## src/rtl/pattern_entry_ctrl.sv

```systemverilog
// pattern_entry_ctrl: serial pattern entry FSM with a per-bit tick timeout and a timed MATCH/FAIL hold.
// Define PATTERN_LOCKOUT_EN to add the LOCK state after three consecutive failed entries.
module pattern_entry_ctrl #(
    parameter int          PATTERN_LEN = 4,
    parameter logic [15:0] PATTERN     = 16'h000B,
    parameter int          ENTRY_TICKS = 4,
    parameter int          HOLD_TICKS  = 2
) (
    input  logic       clk,
    input  logic       rst,
    input  logic       bit_valid,
    input  logic       bit_in,
    input  logic       timeout,
    output logic       timer_enable,
    output logic       busy,
    output logic       match,
    output logic       mismatch,
    output logic [4:0] bit_count,
    output logic       locked
);

`ifdef PATTERN_LOCKOUT_EN
    typedef enum logic [2:0] {
        IDLE  = 3'd0,
        ENTRY = 3'd1,
        MATCH = 3'd2,
        FAIL  = 3'd3,
        LOCK  = 3'd4
    } state_t;
`else
    typedef enum logic [2:0] {
        IDLE  = 3'd0,
        ENTRY = 3'd1,
        MATCH = 3'd2,
        FAIL  = 3'd3
    } state_t;
`endif

    localparam logic [PATTERN_LEN-1:0] PAT_C   = PATTERN[PATTERN_LEN-1:0];
    localparam logic [4:0]             LEN_C   = 5'(PATTERN_LEN);
    localparam logic [3:0]             ENTRY_C = 4'(ENTRY_TICKS);
    localparam logic [3:0]             HOLD_C  = 4'(HOLD_TICKS);

    state_t                 state_r, state_nxt_s;
    logic [PATTERN_LEN-1:0] shift_r, shift_nxt_s, cand_s;
    logic [3:0]             tick_r, tick_nxt_s;
    logic [4:0]             count_r, count_nxt_s;
    logic                   te_r, busy_r, match_r, mismatch_r, locked_r;
    logic                   unused_msb_s;
`ifdef PATTERN_LOCKOUT_EN
    localparam logic [5:0]  LOCK_C = 6'(4 * HOLD_TICKS);
    logic [1:0]             fail_r, fail_nxt_s;
    logic [5:0]             lock_r, lock_nxt_s;
`endif

    // Output word {timer_enable, busy, match, mismatch, locked} for a given state.
    function automatic logic [4:0] decode_outputs(input state_t s);
        case (s)
            IDLE:    decode_outputs = 5'b00000;
            ENTRY:   decode_outputs = 5'b11000;
            MATCH:   decode_outputs = 5'b11100;
            FAIL:    decode_outputs = 5'b11010;
`ifdef PATTERN_LOCKOUT_EN
            LOCK:    decode_outputs = 5'b11001;
`endif
            default: decode_outputs = 5'b00000;
        endcase
    endfunction

    // The candidate includes the bit being accepted, so the verdict lands on the same edge.
    assign cand_s       = {shift_r[PATTERN_LEN-2:0], bit_in};
    assign unused_msb_s = shift_r[PATTERN_LEN-1];

    // Next-state and datapath update logic.
    always_comb begin
        state_nxt_s = state_r;
        shift_nxt_s = shift_r;
        tick_nxt_s  = tick_r;
        count_nxt_s = count_r;
`ifdef PATTERN_LOCKOUT_EN
        fail_nxt_s  = fail_r;
        lock_nxt_s  = lock_r;
`endif
        case (state_r)
            IDLE: begin
                if (bit_valid) begin
                    shift_nxt_s = {{(PATTERN_LEN-1){1'b0}}, bit_in};
                    count_nxt_s = 5'd1;
                    tick_nxt_s  = 4'd0;
                    state_nxt_s = ENTRY;
                end else begin
                    state_nxt_s = IDLE;
                end
            end
            ENTRY: begin
                if (bit_valid) begin
                    shift_nxt_s = cand_s;
                    count_nxt_s = (count_r == LEN_C) ? LEN_C : count_r + 5'd1;
                    tick_nxt_s  = 4'd0;
                    if (count_r == LEN_C - 5'd1) begin
                        if (cand_s == PAT_C) begin
                            state_nxt_s = MATCH;
`ifdef PATTERN_LOCKOUT_EN
                            fail_nxt_s  = 2'd0;
`endif
                        end else begin
                            state_nxt_s = FAIL;
`ifdef PATTERN_LOCKOUT_EN
                            fail_nxt_s  = (fail_r == 2'd3) ? 2'd3 : fail_r + 2'd1;
`endif
                        end
                    end else begin
                        state_nxt_s = ENTRY;
                    end
                end else if (timeout) begin
                    if (tick_r + 4'd1 == ENTRY_C) begin
                        state_nxt_s = FAIL;
                        tick_nxt_s  = 4'd0;
                        count_nxt_s = 5'd0;
`ifdef PATTERN_LOCKOUT_EN
                        fail_nxt_s  = (fail_r == 2'd3) ? 2'd3 : fail_r + 2'd1;
`endif
                    end else begin
                        tick_nxt_s = tick_r + 4'd1;
                    end
                end else begin
                    state_nxt_s = ENTRY;
                end
            end
            MATCH, FAIL: begin
                if (timeout) begin
                    if (tick_r + 4'd1 == HOLD_C) begin
                        tick_nxt_s  = 4'd0;
                        count_nxt_s = 5'd0;
`ifdef PATTERN_LOCKOUT_EN
                        if ((state_r == FAIL) && (fail_r == 2'd3)) begin
                            state_nxt_s = LOCK;
                            lock_nxt_s  = 6'd0;
                        end else begin
                            state_nxt_s = IDLE;
                        end
`else
                        state_nxt_s = IDLE;
`endif
                    end else begin
                        tick_nxt_s = tick_r + 4'd1;
                    end
                end else begin
                    tick_nxt_s = tick_r;
                end
            end
`ifdef PATTERN_LOCKOUT_EN
            LOCK: begin
                if (timeout) begin
                    if (lock_r + 6'd1 == LOCK_C) begin
                        state_nxt_s = IDLE;
                        lock_nxt_s  = 6'd0;
                        tick_nxt_s  = 4'd0;
                        fail_nxt_s  = 2'd0;
                    end else begin
                        lock_nxt_s = lock_r + 6'd1;
                    end
                end else begin
                    lock_nxt_s = lock_r;
                end
            end
`endif
            default: begin
                state_nxt_s = IDLE;
                shift_nxt_s = {PATTERN_LEN{1'b0}};
                tick_nxt_s  = 4'd0;
                count_nxt_s = 5'd0;
            end
        endcase
    end

    // State, datapath and registered output flags; outputs follow the state being entered.
    always_ff @(posedge clk) begin
        if (!rst) begin
            state_r    <= IDLE;
            shift_r    <= {PATTERN_LEN{1'b0}};
            tick_r     <= 4'd0;
            count_r    <= 5'd0;
            te_r       <= 1'b0;
            busy_r     <= 1'b0;
            match_r    <= 1'b0;
            mismatch_r <= 1'b0;
            locked_r   <= 1'b0;
`ifdef PATTERN_LOCKOUT_EN
            fail_r     <= 2'd0;
            lock_r     <= 6'd0;
`endif
        end else begin
            state_r <= state_nxt_s;
            shift_r <= shift_nxt_s;
            tick_r  <= tick_nxt_s;
            count_r <= count_nxt_s;
            {te_r, busy_r, match_r, mismatch_r, locked_r} <= decode_outputs(state_nxt_s);
`ifdef PATTERN_LOCKOUT_EN
            fail_r  <= fail_nxt_s;
            lock_r  <= lock_nxt_s;
`endif
        end
    end

    assign timer_enable = te_r;
    assign busy         = busy_r;
    assign match        = match_r;
    assign mismatch     = mismatch_r;
    assign bit_count    = count_r;
    assign locked       = locked_r;

endmodule

```

## config.mk

```make
export PLATFORM = ihp-sg13g2
export DESIGN_NAME = pattern_entry_ctrl
export DESIGN_NICKNAME = d
export VERILOG_FILES = /design/src/rtl/pattern_entry_ctrl.sv
export SDC_FILE = /design/constraint.sdc
export NUM_CORES = 1
export LEC_CHECK = 0
export BUFFER_PORTS_ARGS = -buffer_cell sg13g2_buf_2
export CORE_AREA = 18 18 81 84
export DETAILED_ROUTE_END_ITERATION = 7
export DIE_AREA = 0 0 99 102
export PLACE_DENSITY_LB_ADDON = 0.1
export RECOVER_POWER = 50
export SLEW_MARGIN = 20
export SYNTH_ARGS = -nofsm -noshare
export SYNTH_HDL_FRONTEND = slang
export SYNTH_SLANG_ARGS = --single-unit
```

## constraint.sdc

```tcl
create_clock -name clk -period 1.25 [get_ports clk]
set_input_delay 0.375 -clock clk [delete_from_list [all_inputs] [get_ports clk]]
set_output_delay 0.375 -clock clk [all_outputs]
set_load 0.1 [all_outputs]
```

## Word level (Yosys, flattened, before mapping)

Cells that the tools add are included.

- Bits in registers: 20
- Latch bits: 0
- Bits in writable memories: 0
- Memory bits (read-only): 0
- Input port bits: 5
- Output and inout bits: 10
- Memories kept: 0

- Add/sub/neg operators: 2
- Multiply operators: 0
- Divide/modulo/power cells: 0
- Order comparisons: 0
- Equal/unequal tests: 17
- Shifts and indexed selects: 0
- Mux-type cells: 28
- Bitwise logic cells: 1
- Reduce and logical (&&, ||, !) cells: 5

Operators by type and width:

| operator | count |
|---|---|
| 5-bit two-way mux | 7 |
| 5-bit one-hot mux with 3 select lines | 2 |
| 3-bit two-way mux | 8 |
| 4-bit two-way mux | 6 |
| 3-bit one-hot mux with 3 select lines | 2 |
| 3-bit by 2-bit equality test with 1-bit output, second input constant | 4 |
| 4-bit one-hot mux with 3 select lines | 1 |
| 2-bit != test, second input constant | 4 |
| 3-bit by 1-bit equality test with 1-bit output, second input constant | 2 |
| 3-bit != test, second input constant | 2 |
| 3-bit AND reduction | 2 |
| 5-bit by 1-bit adder with 5-bit output, second input constant | 1 |
| 5-bit by 2-bit equality test with 1-bit output, second input constant | 1 |
| 5-bit by 3-bit equality test with 1-bit output, second input constant | 1 |
| 5-bit AND reduction | 1 |
| 4-bit by 1-bit adder with 4-bit output, second input constant | 1 |
| 4-bit by 2-bit equality test with 1-bit output, second input constant | 1 |
| 4-bit by 3-bit equality test with 1-bit output, second input constant | 1 |
| 4-bit equality test, second input constant | 1 |
| 3-bit logical NOT | 1 |
| 1-bit two-way mux | 2 |
| 2-bit OR reduction | 1 |
| 1-bit inverter | 1 |

## Longest topological paths before layout

Gate-level depths: netlist of run 1.

- Word-level depth: 8
- Mapped depth: 6
- Mapped depth without buffers: 5

## Worst setup path after synthesis of run 1

Ideal clock, no wire load.

- Path type: reg2out
- Start point: register te_r (netlist: timer_enable)
- End point: output timer_enable
- Arrival time: 860 ps
- Setup slack: 15 ps
- Stages on the path, launching flop included: 2
- Buffers on the path: 1
- Cells stage by stage: dfrbpq_1 > buf_1

RTL lines:

| item | line | text |
|---|---|---|
| start, declared | 48 | `logic te_r, busy_r, match_r, mismatch_r, locked_r;` |
| start signal, assigned | 198 | `{te_r, busy_r, match_r, mismatch_r, locked_r} <= decode_outputs(state_nxt_s);` |
| end, declared | 14 | `output logic timer_enable,` |

No word-level cell between the ends.

## Worst setup path after layout of run 1

- Start point: register state_r[1]
- End point: register match_r (netlist: match)

- Longest elaborated chain between the ends: 6

RTL lines:

| item | line | text |
|---|---|---|
| start, declared | 44 | `state_t state_r, state_nxt_s;` |
| start signal, assigned | 194 | `state_r <= state_nxt_s;` |
| 3-bit two-way mux | 116 | `if (tick_r + 4'd1 == ENTRY_C) begin` |
| 3-bit two-way mux | 115 | `end else if (timeout) begin` |
| 3-bit two-way mux | 96 | `if (bit_valid) begin` |
| 3-bit one-hot mux with 3 select lines * | 84 | `case (state_r)` |
| 3-bit by 2-bit equality test with 1-bit output or 3-bit by 1-bit equality test with 1-bit output (tied branches) | 58 | `case (s)` |
| 5-bit one-hot mux with 3 select lines * | 58 |  |
| end signal, assigned | 198 |  |
| end, declared | 48 |  |

Every way passes the cells marked *; elsewhere a longest branch is shown, timed or not.
A chain may end at the register's enable or synchronous reset.

==> impl_results.md, run 1 <==
- Outcome: finished clean
- Root buf cell: buf_2
- Largest family of logic cells by synthesized area: simple AND/OR/NAND/NOR gates
- Post-CTS Setup Inserts: 0
- Top FF cell, synth: dfrbpq_1
- Die Y: 102 um
- Yosys cell types: 29
- Max-slew headroom: 0.833
- Hold Fails Final Rpt: 0
- Routability Congestion: 0.455
- Worst R2R Path Depth: 5
- Max-fanout violation count: 0
- Final WS setup: 0.106 ns
- Ys Warns: 1
- TritonCTS Sinks: 17
- # hold bufs at CTS: 0
- First-pass GRT wire length: 4.48 mm
- CP Data Arrival Time: 1.21 ns
- Initial antenna violation count: 0
- Final #Nets: 146
- Core ar.: 4010 um2
- Via density: 5.35
- Detailed Place HPWL: 2.08 mm
- I/O Pins: 15
- Simple-Gate Fraction of Synth Area: 0.301
- R2r setup slk: 0.11 ns
- Antenna Cells: 0
- Least-Margin Pin Slew: 0.419 ns
- Overflow after GRT: 0
- Drt first-iter violations: 41
- Remaining antenna violation count after routing: 0
- Hold Crit Class: flip-flop to flip-flop
- Fin area: 1930 um2
- CTS H-Tree Depth: 2
- Post-cts repair resize count: 0
- Die W: 99 um
- Final Slew Violations: 0
- Synth-to-Final Area Change: 16.9%
- Post-synthesis compound-gate area fraction: 0.110
- Yosys reg bits: 17
- RR Startpoint: state_r[1]
- Mapped cell area: 1650 um2
- Clk_skew: 0.00935 ns
- Hold path endpoint: shift_r[2]
- Area post-placement: 1870 um2
- Pleak: 132 nW
- CTS tree: done
- Mux cell area share after synthesis: 0.0110
- PwrDens: 550 nW/um2
- # port buffers: 13
- Critical path startpoint category: flip-flop
- Required time of the critical path: 1.31 ns
- TritonCTS Buffers: 5
- Max Cap Violations: 0
- # setup viols final: 0
- RSZ-0062 raised after global routing: no
- Worst-Skew Late Latency: 0.19 ns
- Wire per inst: 18.8 um
- Vias in the first global route: 768
- DR top layer: Metal4
- Metal2 WL: 1.47 mm
- Bufs on Longest Clock Path: 2
- Reg2reg end: match
- Metal4 routed WL: 96 um
- Register area share after synthesis: 0.505
- Vias: 760
- Die area: 10,100 um2
- Max Fclk: 874 MHz
- Number of remaining DRC errors: 0
- Synth Instances: 104
- Row count: 17
- Pre-antenna DRT Iters: 4
- Metal3 WL post-DR: 1.10 mm
- Mapped Avg Cell Area: 15.9 um2
- Setup crit end kind: flip-flop
- Initial cell density of the core: 0.411
- Fin crit period: 1.14 ns
- Worst hold start: shift_r[2]
- Tap Count: 0
- Final-layout fill cell count: 261
- Largest net degree at the start of global routing: 9
- Post-synthesis xor/xnor area fraction: 0.0176
- Crit Path Max Fanout: 8
- Period utilisation layout: 0.915
- Clock slew at reported path FFs: 0.06 ns
- Hold Path Cell Cnt: 2
- Total GRT Usage: 0.0422
- Routed wire length: 2.67 mm
- Crit path kind: flip-flop to flip-flop
- Dpl ws: -0.0484 ns
- Share of cells above drive strength 1: 0.148
- Peak VDD IR: 1.93 mV
==> where the power goes <==
part | total [mW] | internal (mW) | switching (mW)
clock network | 0.213 | 0.0866 | 0.127
registers | 0.753 | 0.745 | 0.00843
logic | 0.0940 | 0.0238 | 0.0701
total | 1.06 | 0.855 | 0.205
==> cell usage in the layout (no fill, tap or decap), drive strengths merged <==
cell and instances:
a21o 1, a21oi 10, a221oi 1, and2 4, buf 22, dfrbpq 17, inv 10, mux2 1
nand2 12, nand2b 2, nand3 4, nand3b 1, nand4 2, nor2 12, nor2b 3, nor3 6
nor4 4, o21ai 7, or2 2, or3 1, tiehi 17, tielo 1, xnor2 1, xor2 1
==> flip-flops by register name, summed over array words and instances, names as in the netlist <==
signal        cells
bit_count         5
match             1
mismatch          1
shift_r           3
state_r           2
tick_r            4
timer_enable      1
==> critical path, stage by stage (launching register included) <==
cell and delay (ns):
dfrbpq_1 0.26, nand3b_1 0.22, nor3_2 0.14, nand2_2 0.09
o21ai_1 0.15, nor2b_1 0.15
==> how the worst max path moves through the flow <==
stage               cells past startpoint    startpoint  slack [ns]           end
detailed placement                      6     bit_valid       -0.05         match
global placement                        6     bit_valid       -0.03         match
global route                            5    state_r[1]        0.02         match
CTS                                     5    state_r[1]        0.09         match
finish                                  5    state_r[1]        0.11         match
floorplan                               1  timer_enable        0.01  timer_enable
==> cell usage after synthesis, types with 2 or more instances <==
library cell / n / area share
nand3_1: 4 / 0.022
nor2b_1: 3 / 0.017
buf_1: 2 / 0.0088
nand2_1: 11 / 0.048
dfrbpq_1: 17 / 0.50
inv_1: 7 / 0.023
nor4_2: 2 / 0.026
a21oi_1: 10 / 0.055
and2_1: 4 / 0.022
nor3_1: 5 / 0.028
nand4_1: 2 / 0.013
nor2_1: 12 / 0.053
nor4_1: 2 / 0.013
or2_2: 2 / 0.013
o21ai_1: 7 / 0.039
==> kinds of logic after synthesis <==
kind of cell / Yosys count
and+or+nand+nor: 53
AOI/OAI and AO/OA: 19
DFF: 17
buffers and inverters: 10
xor gates and xnor gates: 2
other: 2
muxes: 1
==> metrics by stage <==
stage	utilization	cells	hold slack, ns	total power, mW	TNS (ns)
2_1_floorplan	-	120	0.272	0.841	0
3_3_place_gp	0.467	134	0.296	0.859	-0.0343
3_5_place_dp	0.467	134	0.303	0.860	-0.0484
4_1_cts	0.483	142	0.318	1.07	0
5_1_grt	0.481	142	0.343	1.11	0
6_report	0.481	142	0.317	1.06	0
==> final cells by class <==
type,count,area (um2),share of cell area
clock buffer,5,45.4,0.0235
clock inverter,3,16.3,0.00847
inverter,7,38.1,0.0198
multi-input combinational,75,726,0.376
sequential,17,833,0.432
tie,18,131,0.0677
timing repair buffer,17,140,0.0724
==> metal layers <==
layer / up-vias / track usage
Metal3: 22 / 0.0624
Metal1: 421 / -
Metal2: 317 / 0.111
Metal5: - / 0
Metal4: 0 / 0
Power figures use the tool's default switching activity.
==> run 2, diff against run 1 <==
==> constraint.sdc (replaced) <==
create_clock -name clk -period 1.2 [get_ports clk]
set_input_delay 0.36 -clock clk [delete_from_list [all_inputs] [get_ports clk]]
set_output_delay 0.36 -clock clk [all_outputs]
set_load 0.1 [all_outputs]
==> run 2 against run 1 <==
  * Global-route usage decreased by 0.15 points
  * Sequential power up 4.1%
  * Routed wire length grew 1.5%
  * Critical endpoint is now timer_enable
  * Die area unchanged
  * Largest power group unchanged
  * Clock-buffer cell count did not move
  * Critical path depth down 4
  * Via count grew 0.13%
  * Sequential share of layout area decreased by 0.94 points
  * First-iteration DRC count is 32% lower
==> impl_results.md, run 2 (same netlist as run 1, synthesis figures left out) <==
- Outcome: finished clean
- Dpl ws: -0.00902 ns
- Detailed Place HPWL: 2.04 mm
- CTS H-Tree Depth: 2
- Drt first-iter violations: 28
- Metal3 WL post-DR: 1.21 mm
- Fin area: 1980 um2
- Routability Congestion: 0.454
- Critical path startpoint category: flip-flop
- Commonest non-fill, non-tap cell in the layout: tiehi
- Crit path kind: flip-flop to output port
- Share of cells above drive strength 1: 0.155
- TritonCTS Sinks: 17
- Comb pwr share: 0.092
- Area post-placement: 1910 um2
- Worst Path Buf+Inv: 1
- Max-slew headroom: 0.831
- Max-fanout violation count: 0
- Routed wire length: 2.70 mm
- Pre-antenna DRT Iters: 4
- Final #Nets: 152
- Required time of the critical path: 0.84 ns
- Clk_skew: 0.0110 ns
- Root buf cell: buf_2
- Synth-to-Final Area Change: 19.8%
- Remaining antenna violation count after routing: 0
- Commonest cells after routing, fill and taps aside: 17 x tiehi, 16 x dfrbpq_1, 15 x buf_2
- RSZ-0062 raised after global routing: no
- # hold bufs at CTS: 0
- # setup viols final: 0
- Hold Crit Class: flip-flop to flip-flop
- Metal2 WL: 1.46 mm
- R2r setup slk: 0.15 ns
- Clock power share: 0.201
- Core ar.: 4010 um2
- Period utilisation layout: 0.899
- CP max stage delay: 0.35 ns
- Net switching power of the design: 0.215 mW
- Least-Margin Pin Slew: 0.424 ns
- Setup crit end kind: output port
- Sequential power share: 0.708
- I/O Pins: 15
- Die Y: 102 um
- First-pass GRT wire length: 4.31 mm
- # port buffers: 13
- Final Slew Violations: 0
- Tap Count: 0
- Final-layout fill cell count: 257
- Crit Path Max Fanout: 2
- Max reg flops: 5
- Hold Fails Final Rpt: 0
- Max Cap Violations: 0
- Initial antenna violation count: 0
- PwrDens: 561 nW/um2
- Number of remaining DRC errors: 0
- Antenna Cells: 0
- Metal4 routed WL: 26 um
- Largest net degree at the start of global routing: 9
- Worst-Skew Late Latency: 0.19 ns
- Final WS setup: 0.121 ns
- Peak VDD IR: 2.70 mV
- Initial cell density of the core: 0.411
- CP Data Arrival Time: 0.72 ns
- TritonCTS Buffers: 5
- Die area: 10,100 um2
- Vias: 761
- Total GRT Usage: 0.0408
- Pleak: 130 nW
- Slowest-stage cell, CP: buf_1
- Max Fclk: 927 MHz
- Die W: 99 um
- Vias in the first global route: 743
- Clock slew at reported path FFs: 0.05 ns
- Overflow after GRT: 0
- Switch share: 0.194
- Crit-path cells: buf_1
- Fin crit period: 1.08 ns
- Int Pwr: 0.893 mW
- Wire per inst: 18.3 um
- CP delay by family, top: buffers and inverters
- CTS tree: done
- Row count: 17
- Bufs on Longest Clock Path: 2
- Via density: 5.14
[run 2: timing repair]
action                                 4_1_cts  5_1_grt
setup endpoints to repair                    0        1
endpoints found under the hold margin        0        0
setup buffers                                0        1
resized for setup                            0        1
[run 2: metrics by stage]
| step | hold slack [ns] | instances | power [mW] | util | setup TNS [ns] |
|---|---|---|---|---|---|
| after floorplan | 0.272 | 120 | 0.876 | - | 0 |
| after CTS | 0.309 | 147 | 1.12 | 0.492 | 0 |
| after global routing | 0.334 | 148 | 1.16 | 0.493 | 0 |
| after global placement | 0.293 | 139 | 0.897 | 0.476 | -0.0313 |
| final | 0.310 | 148 | 1.11 | 0.493 | 0 |
| after detailed placement | 0.294 | 139 | 0.898 | 0.476 | -0.00902 |
[run 2: power groups by stage]
stage / Sequential (mW) / Combinational [mW] / Clock, mW
floorplan: 0.816 / 0.0604 / 0
global route: 0.784 / 0.110 / 0.261
finish: 0.784 / 0.102 / 0.223
detailed placement: 0.797 / 0.101 / 0
CTS: 0.784 / 0.101 / 0.234
global placement: 0.797 / 0.101 / 0
[run 2: routing by layer]
layer	GRT usage	vias to the layer above	part of all wire
Metal5	0	-	0
Metal4	0	0	0.0096
Metal3	0.0669	7	0.45
Metal2	0.0992	319	0.54
Metal1	-	435	-
[run 2: final cells by class]
cell class              count  area [um2]  share of cell area
inverters                   7        38.1              0.0193
repair buffers             23         185              0.0937
multi-input cells          75         726               0.367
flip-flops and latches     17         835               0.422
clock buffers               5        45.4              0.0230
tie cells                  18         131              0.0661
clock inverters             3        16.3             0.00826
[run 2: final timing paths]
path                 from      endpoint  depth (start not counted)
max          timer_enable  timer_enable                          1
min reg2reg    shift_r[2]    shift_r[2]                          2
max reg2reg    state_r[1]         match                          5
min            shift_r[2]    shift_r[2]                          2
[run 2: worst reg2reg max path: cells and delay by family, from the launching register on]
kind	cells	stage delay [ns]
flip-flops	1	0.24
AO/OA/AOI/OAI	1	0.14
AND/OR/NAND/NOR	4	0.54
==> run 3, diff against run 2 <==
--- a/config.mk
+++ b/config.mk
@@ -9,9 +9,9 @@
 export CORE_AREA = 18 18 81 84
 export DETAILED_ROUTE_END_ITERATION = 7
 export DIE_AREA = 0 0 99 102
+export GPL_ROUTABILITY_DRIVEN = 0
 export PLACE_DENSITY_LB_ADDON = 0.1
 export RECOVER_POWER = 50
-export SLEW_MARGIN = 20
 export SYNTH_ARGS = -nofsm -noshare
 export SYNTH_HDL_FRONTEND = slang
 export SYNTH_SLANG_ARGS = --single-unit
==> constraint.sdc (replaced) <==
create_clock -name clk -period 0.9 [get_ports clk]
set_input_delay 0.27 -clock clk [delete_from_list [all_inputs] [get_ports clk]]
set_output_delay 0.27 -clock clk [all_outputs]
set_load 0.1 [all_outputs]
==> run 3 against run 2 <==
  * The run now ends with setup timing unresolved
  * Final area increased by 20%
  * Routed wire length increased by 11%
  * Highest routed layer unchanged
  * Sequential cell count unchanged
  * Largest cell class unchanged
  * Utilization increased by 9.8 points
  * Combinational power increased by 71%
==> impl_results.md, run 3 (same netlist as run 1, synthesis figures left out) <==
- Hold Fails Final Rpt: 0
- Die W: 99 um
- Vias in the first global route: 861
- Period utilisation layout: 1.10
- Synth-to-Final Area Change: 43.6%
- Core ar.: 4010 um2
- # setup viols final: 10
- Worst R2R Path Depth: 5
- Register area: 847 um2
- Root buf cell: buf_2
- Fin crit period: 0.993 ns
- Antenna Cells: 0
- Wire per inst: 17.1 um
- Worst hold start: bit_in
- R2r setup slk: -0.09 ns
- Final Slew Violations: 0
- Hold Path Cell Cnt: 3
- Worst-Skew Late Latency: 0.19 ns
- Tap Count: 0
- Drt first-iter violations: 43
- Pleak: 113 nW
- CTS tree: done
- Initial antenna violation count: 0
- First-pass GRT wire length: 4.97 mm
- Clock slew at reported path FFs: 0.05 ns
- Finished Layout Cells: 176
- Overflow after GRT: 0
- Max reg flops: 5
- # port buffers: 13
- Peak VDD IR: 5.94 mV
- Share of cells above drive strength 1: 0.267
- Initial cell density of the core: 0.411
- RR Startpoint: tick_r[2]
- Final WS setup: -0.0925 ns
- Final-layout fill cell count: 225
- Remaining antenna violation count after routing: 0
- RSZ-0062 raised after global routing: yes
- TritonCTS Buffers: 5
- Hold path endpoint: shift_r[0]
- Tot Pwr: 1.52 mW
- Hold Crit Class: input port to flip-flop
- Violated checks: setup timing
- Reg2reg end: bit_count[0]
- Cells after DPL: 156
- I/O Pins: 15
- Crit path kind: flip-flop to flip-flop
- Routed wire length: 3.01 mm
- Least-Margin Pin Slew: 0.191 ns
- Commonest cells after routing, fill and taps aside: 34 x buf_1, 17 x tiehi, 12 x nor2_1, 12 x buf_2
- Row count: 17
- Vias: 886
- Critical path startpoint category: flip-flop
- Largest net degree at the start of global routing: 8
- CP Data Arrival Time: 1.06 ns
- Clk_skew: 0.00354 ns
- Area taken by multi-input logic gates: 780 um2
- Detailed Place HPWL: 2.12 mm
- TritonCTS Sinks: 17
- Max-slew headroom: 0.924
- Via density: 5.03
- Final #Nets: 180
- CTS H-Tree Depth: 2
- Die Y: 102 um
- PwrDens: 640 nW/um2
- Max Fclk: 1010 MHz
- Outcome: finished with violations
- Die area: 10,100 um2
- # hold bufs at CTS: 0
- Max-fanout violation count: 0
- Bufs on Longest Clock Path: 2
- Crit Path Max Fanout: 4
- Total GRT Usage: 0.0455
- Commonest non-fill, non-tap cell in the layout: buf_1
- Required time of the critical path: 0.97 ns
- Pre-antenna DRT Iters: 4
- Number of remaining DRC errors: 0
- Max Cap Violations: 0
- Setup crit end kind: flip-flop
-- run 3: worst max path at each step --
stage,start,to,slack (ns),cells past startpoint
after floorplan,bit_valid,match,-0.06,5
after CTS,tick_r[3],bit_count[0],-0.1,5
after global placement,bit_valid,bit_count[4],-0.17,6
after global routing,tick_r[2],bit_count[3],-0.16,6
after detailed placement,timeout,bit_count[0],-0.18,6
final,tick_r[2],bit_count[0],-0.09,5
-- run 3: layout make-up --
| cell class | count | share of cell area |
|---|---|---|
| sequential | 17 | 0.358 |
| multi-input combinational | 75 | 0.330 |
| timing repair buffer | 51 | 0.215 |
| tie | 18 | 0.0552 |
| clock buffer | 5 | 0.0192 |
| inverter | 7 | 0.0161 |
| clock inverter | 3 | 0.00690 |
-- run 3: through the flow --
| stage | hold slack (ns) | cell area [um2] | util | setup WS [ns] | TNS (ns) |
|---|---|---|---|---|---|
| 2_1_floorplan | 0.272 | 1790 | - | -0.0614 | -0.151 |
| 3_3_place_gp | 0.295 | 2060 | 0.513 | -0.169 | -1.55 |
| 3_5_place_dp | 0.298 | 2060 | 0.513 | -0.176 | -1.68 |
| 4_1_cts | 0.262 | 2210 | 0.552 | -0.0957 | -0.584 |
| 5_1_grt | 0.256 | 2370 | 0.590 | -0.161 | -1.49 |
| 6_report | 0.270 | 2370 | 0.590 | -0.0925 | -0.507 |
-- run 3: timing repair --
item | CTS | global route
pin swaps | 8 | 10
gates resized for setup | 9 | 19
hold endpoints to repair | 0 | 0
setup buffers | 8 | 6
setup endpoints to repair | 17 | 24
-- run 3: metal layers --
layer	track usage	vias up	wire length, um
Metal1	-	486	-
Metal2	0.116	382	1770
Metal3	0.0695	18	1170
Metal4	0.00141	0	65
Metal5	0	-	0
-- run 3: where the power goes --
part / internal [mW] / switching, mW
Clock: 0.120 / 0.172
Sequential: 1.04 / 0.0117
Combinational: 0.0636 / 0.111
-- run 3: worst max-delay path, stage by stage (launching register included) --
cell	delay, ns
dfrbpq_2	0.20
nand2b_2	0.14
nor4_2	0.20
nor3_2	0.11
mux2_1	0.15
and2_1	0.08
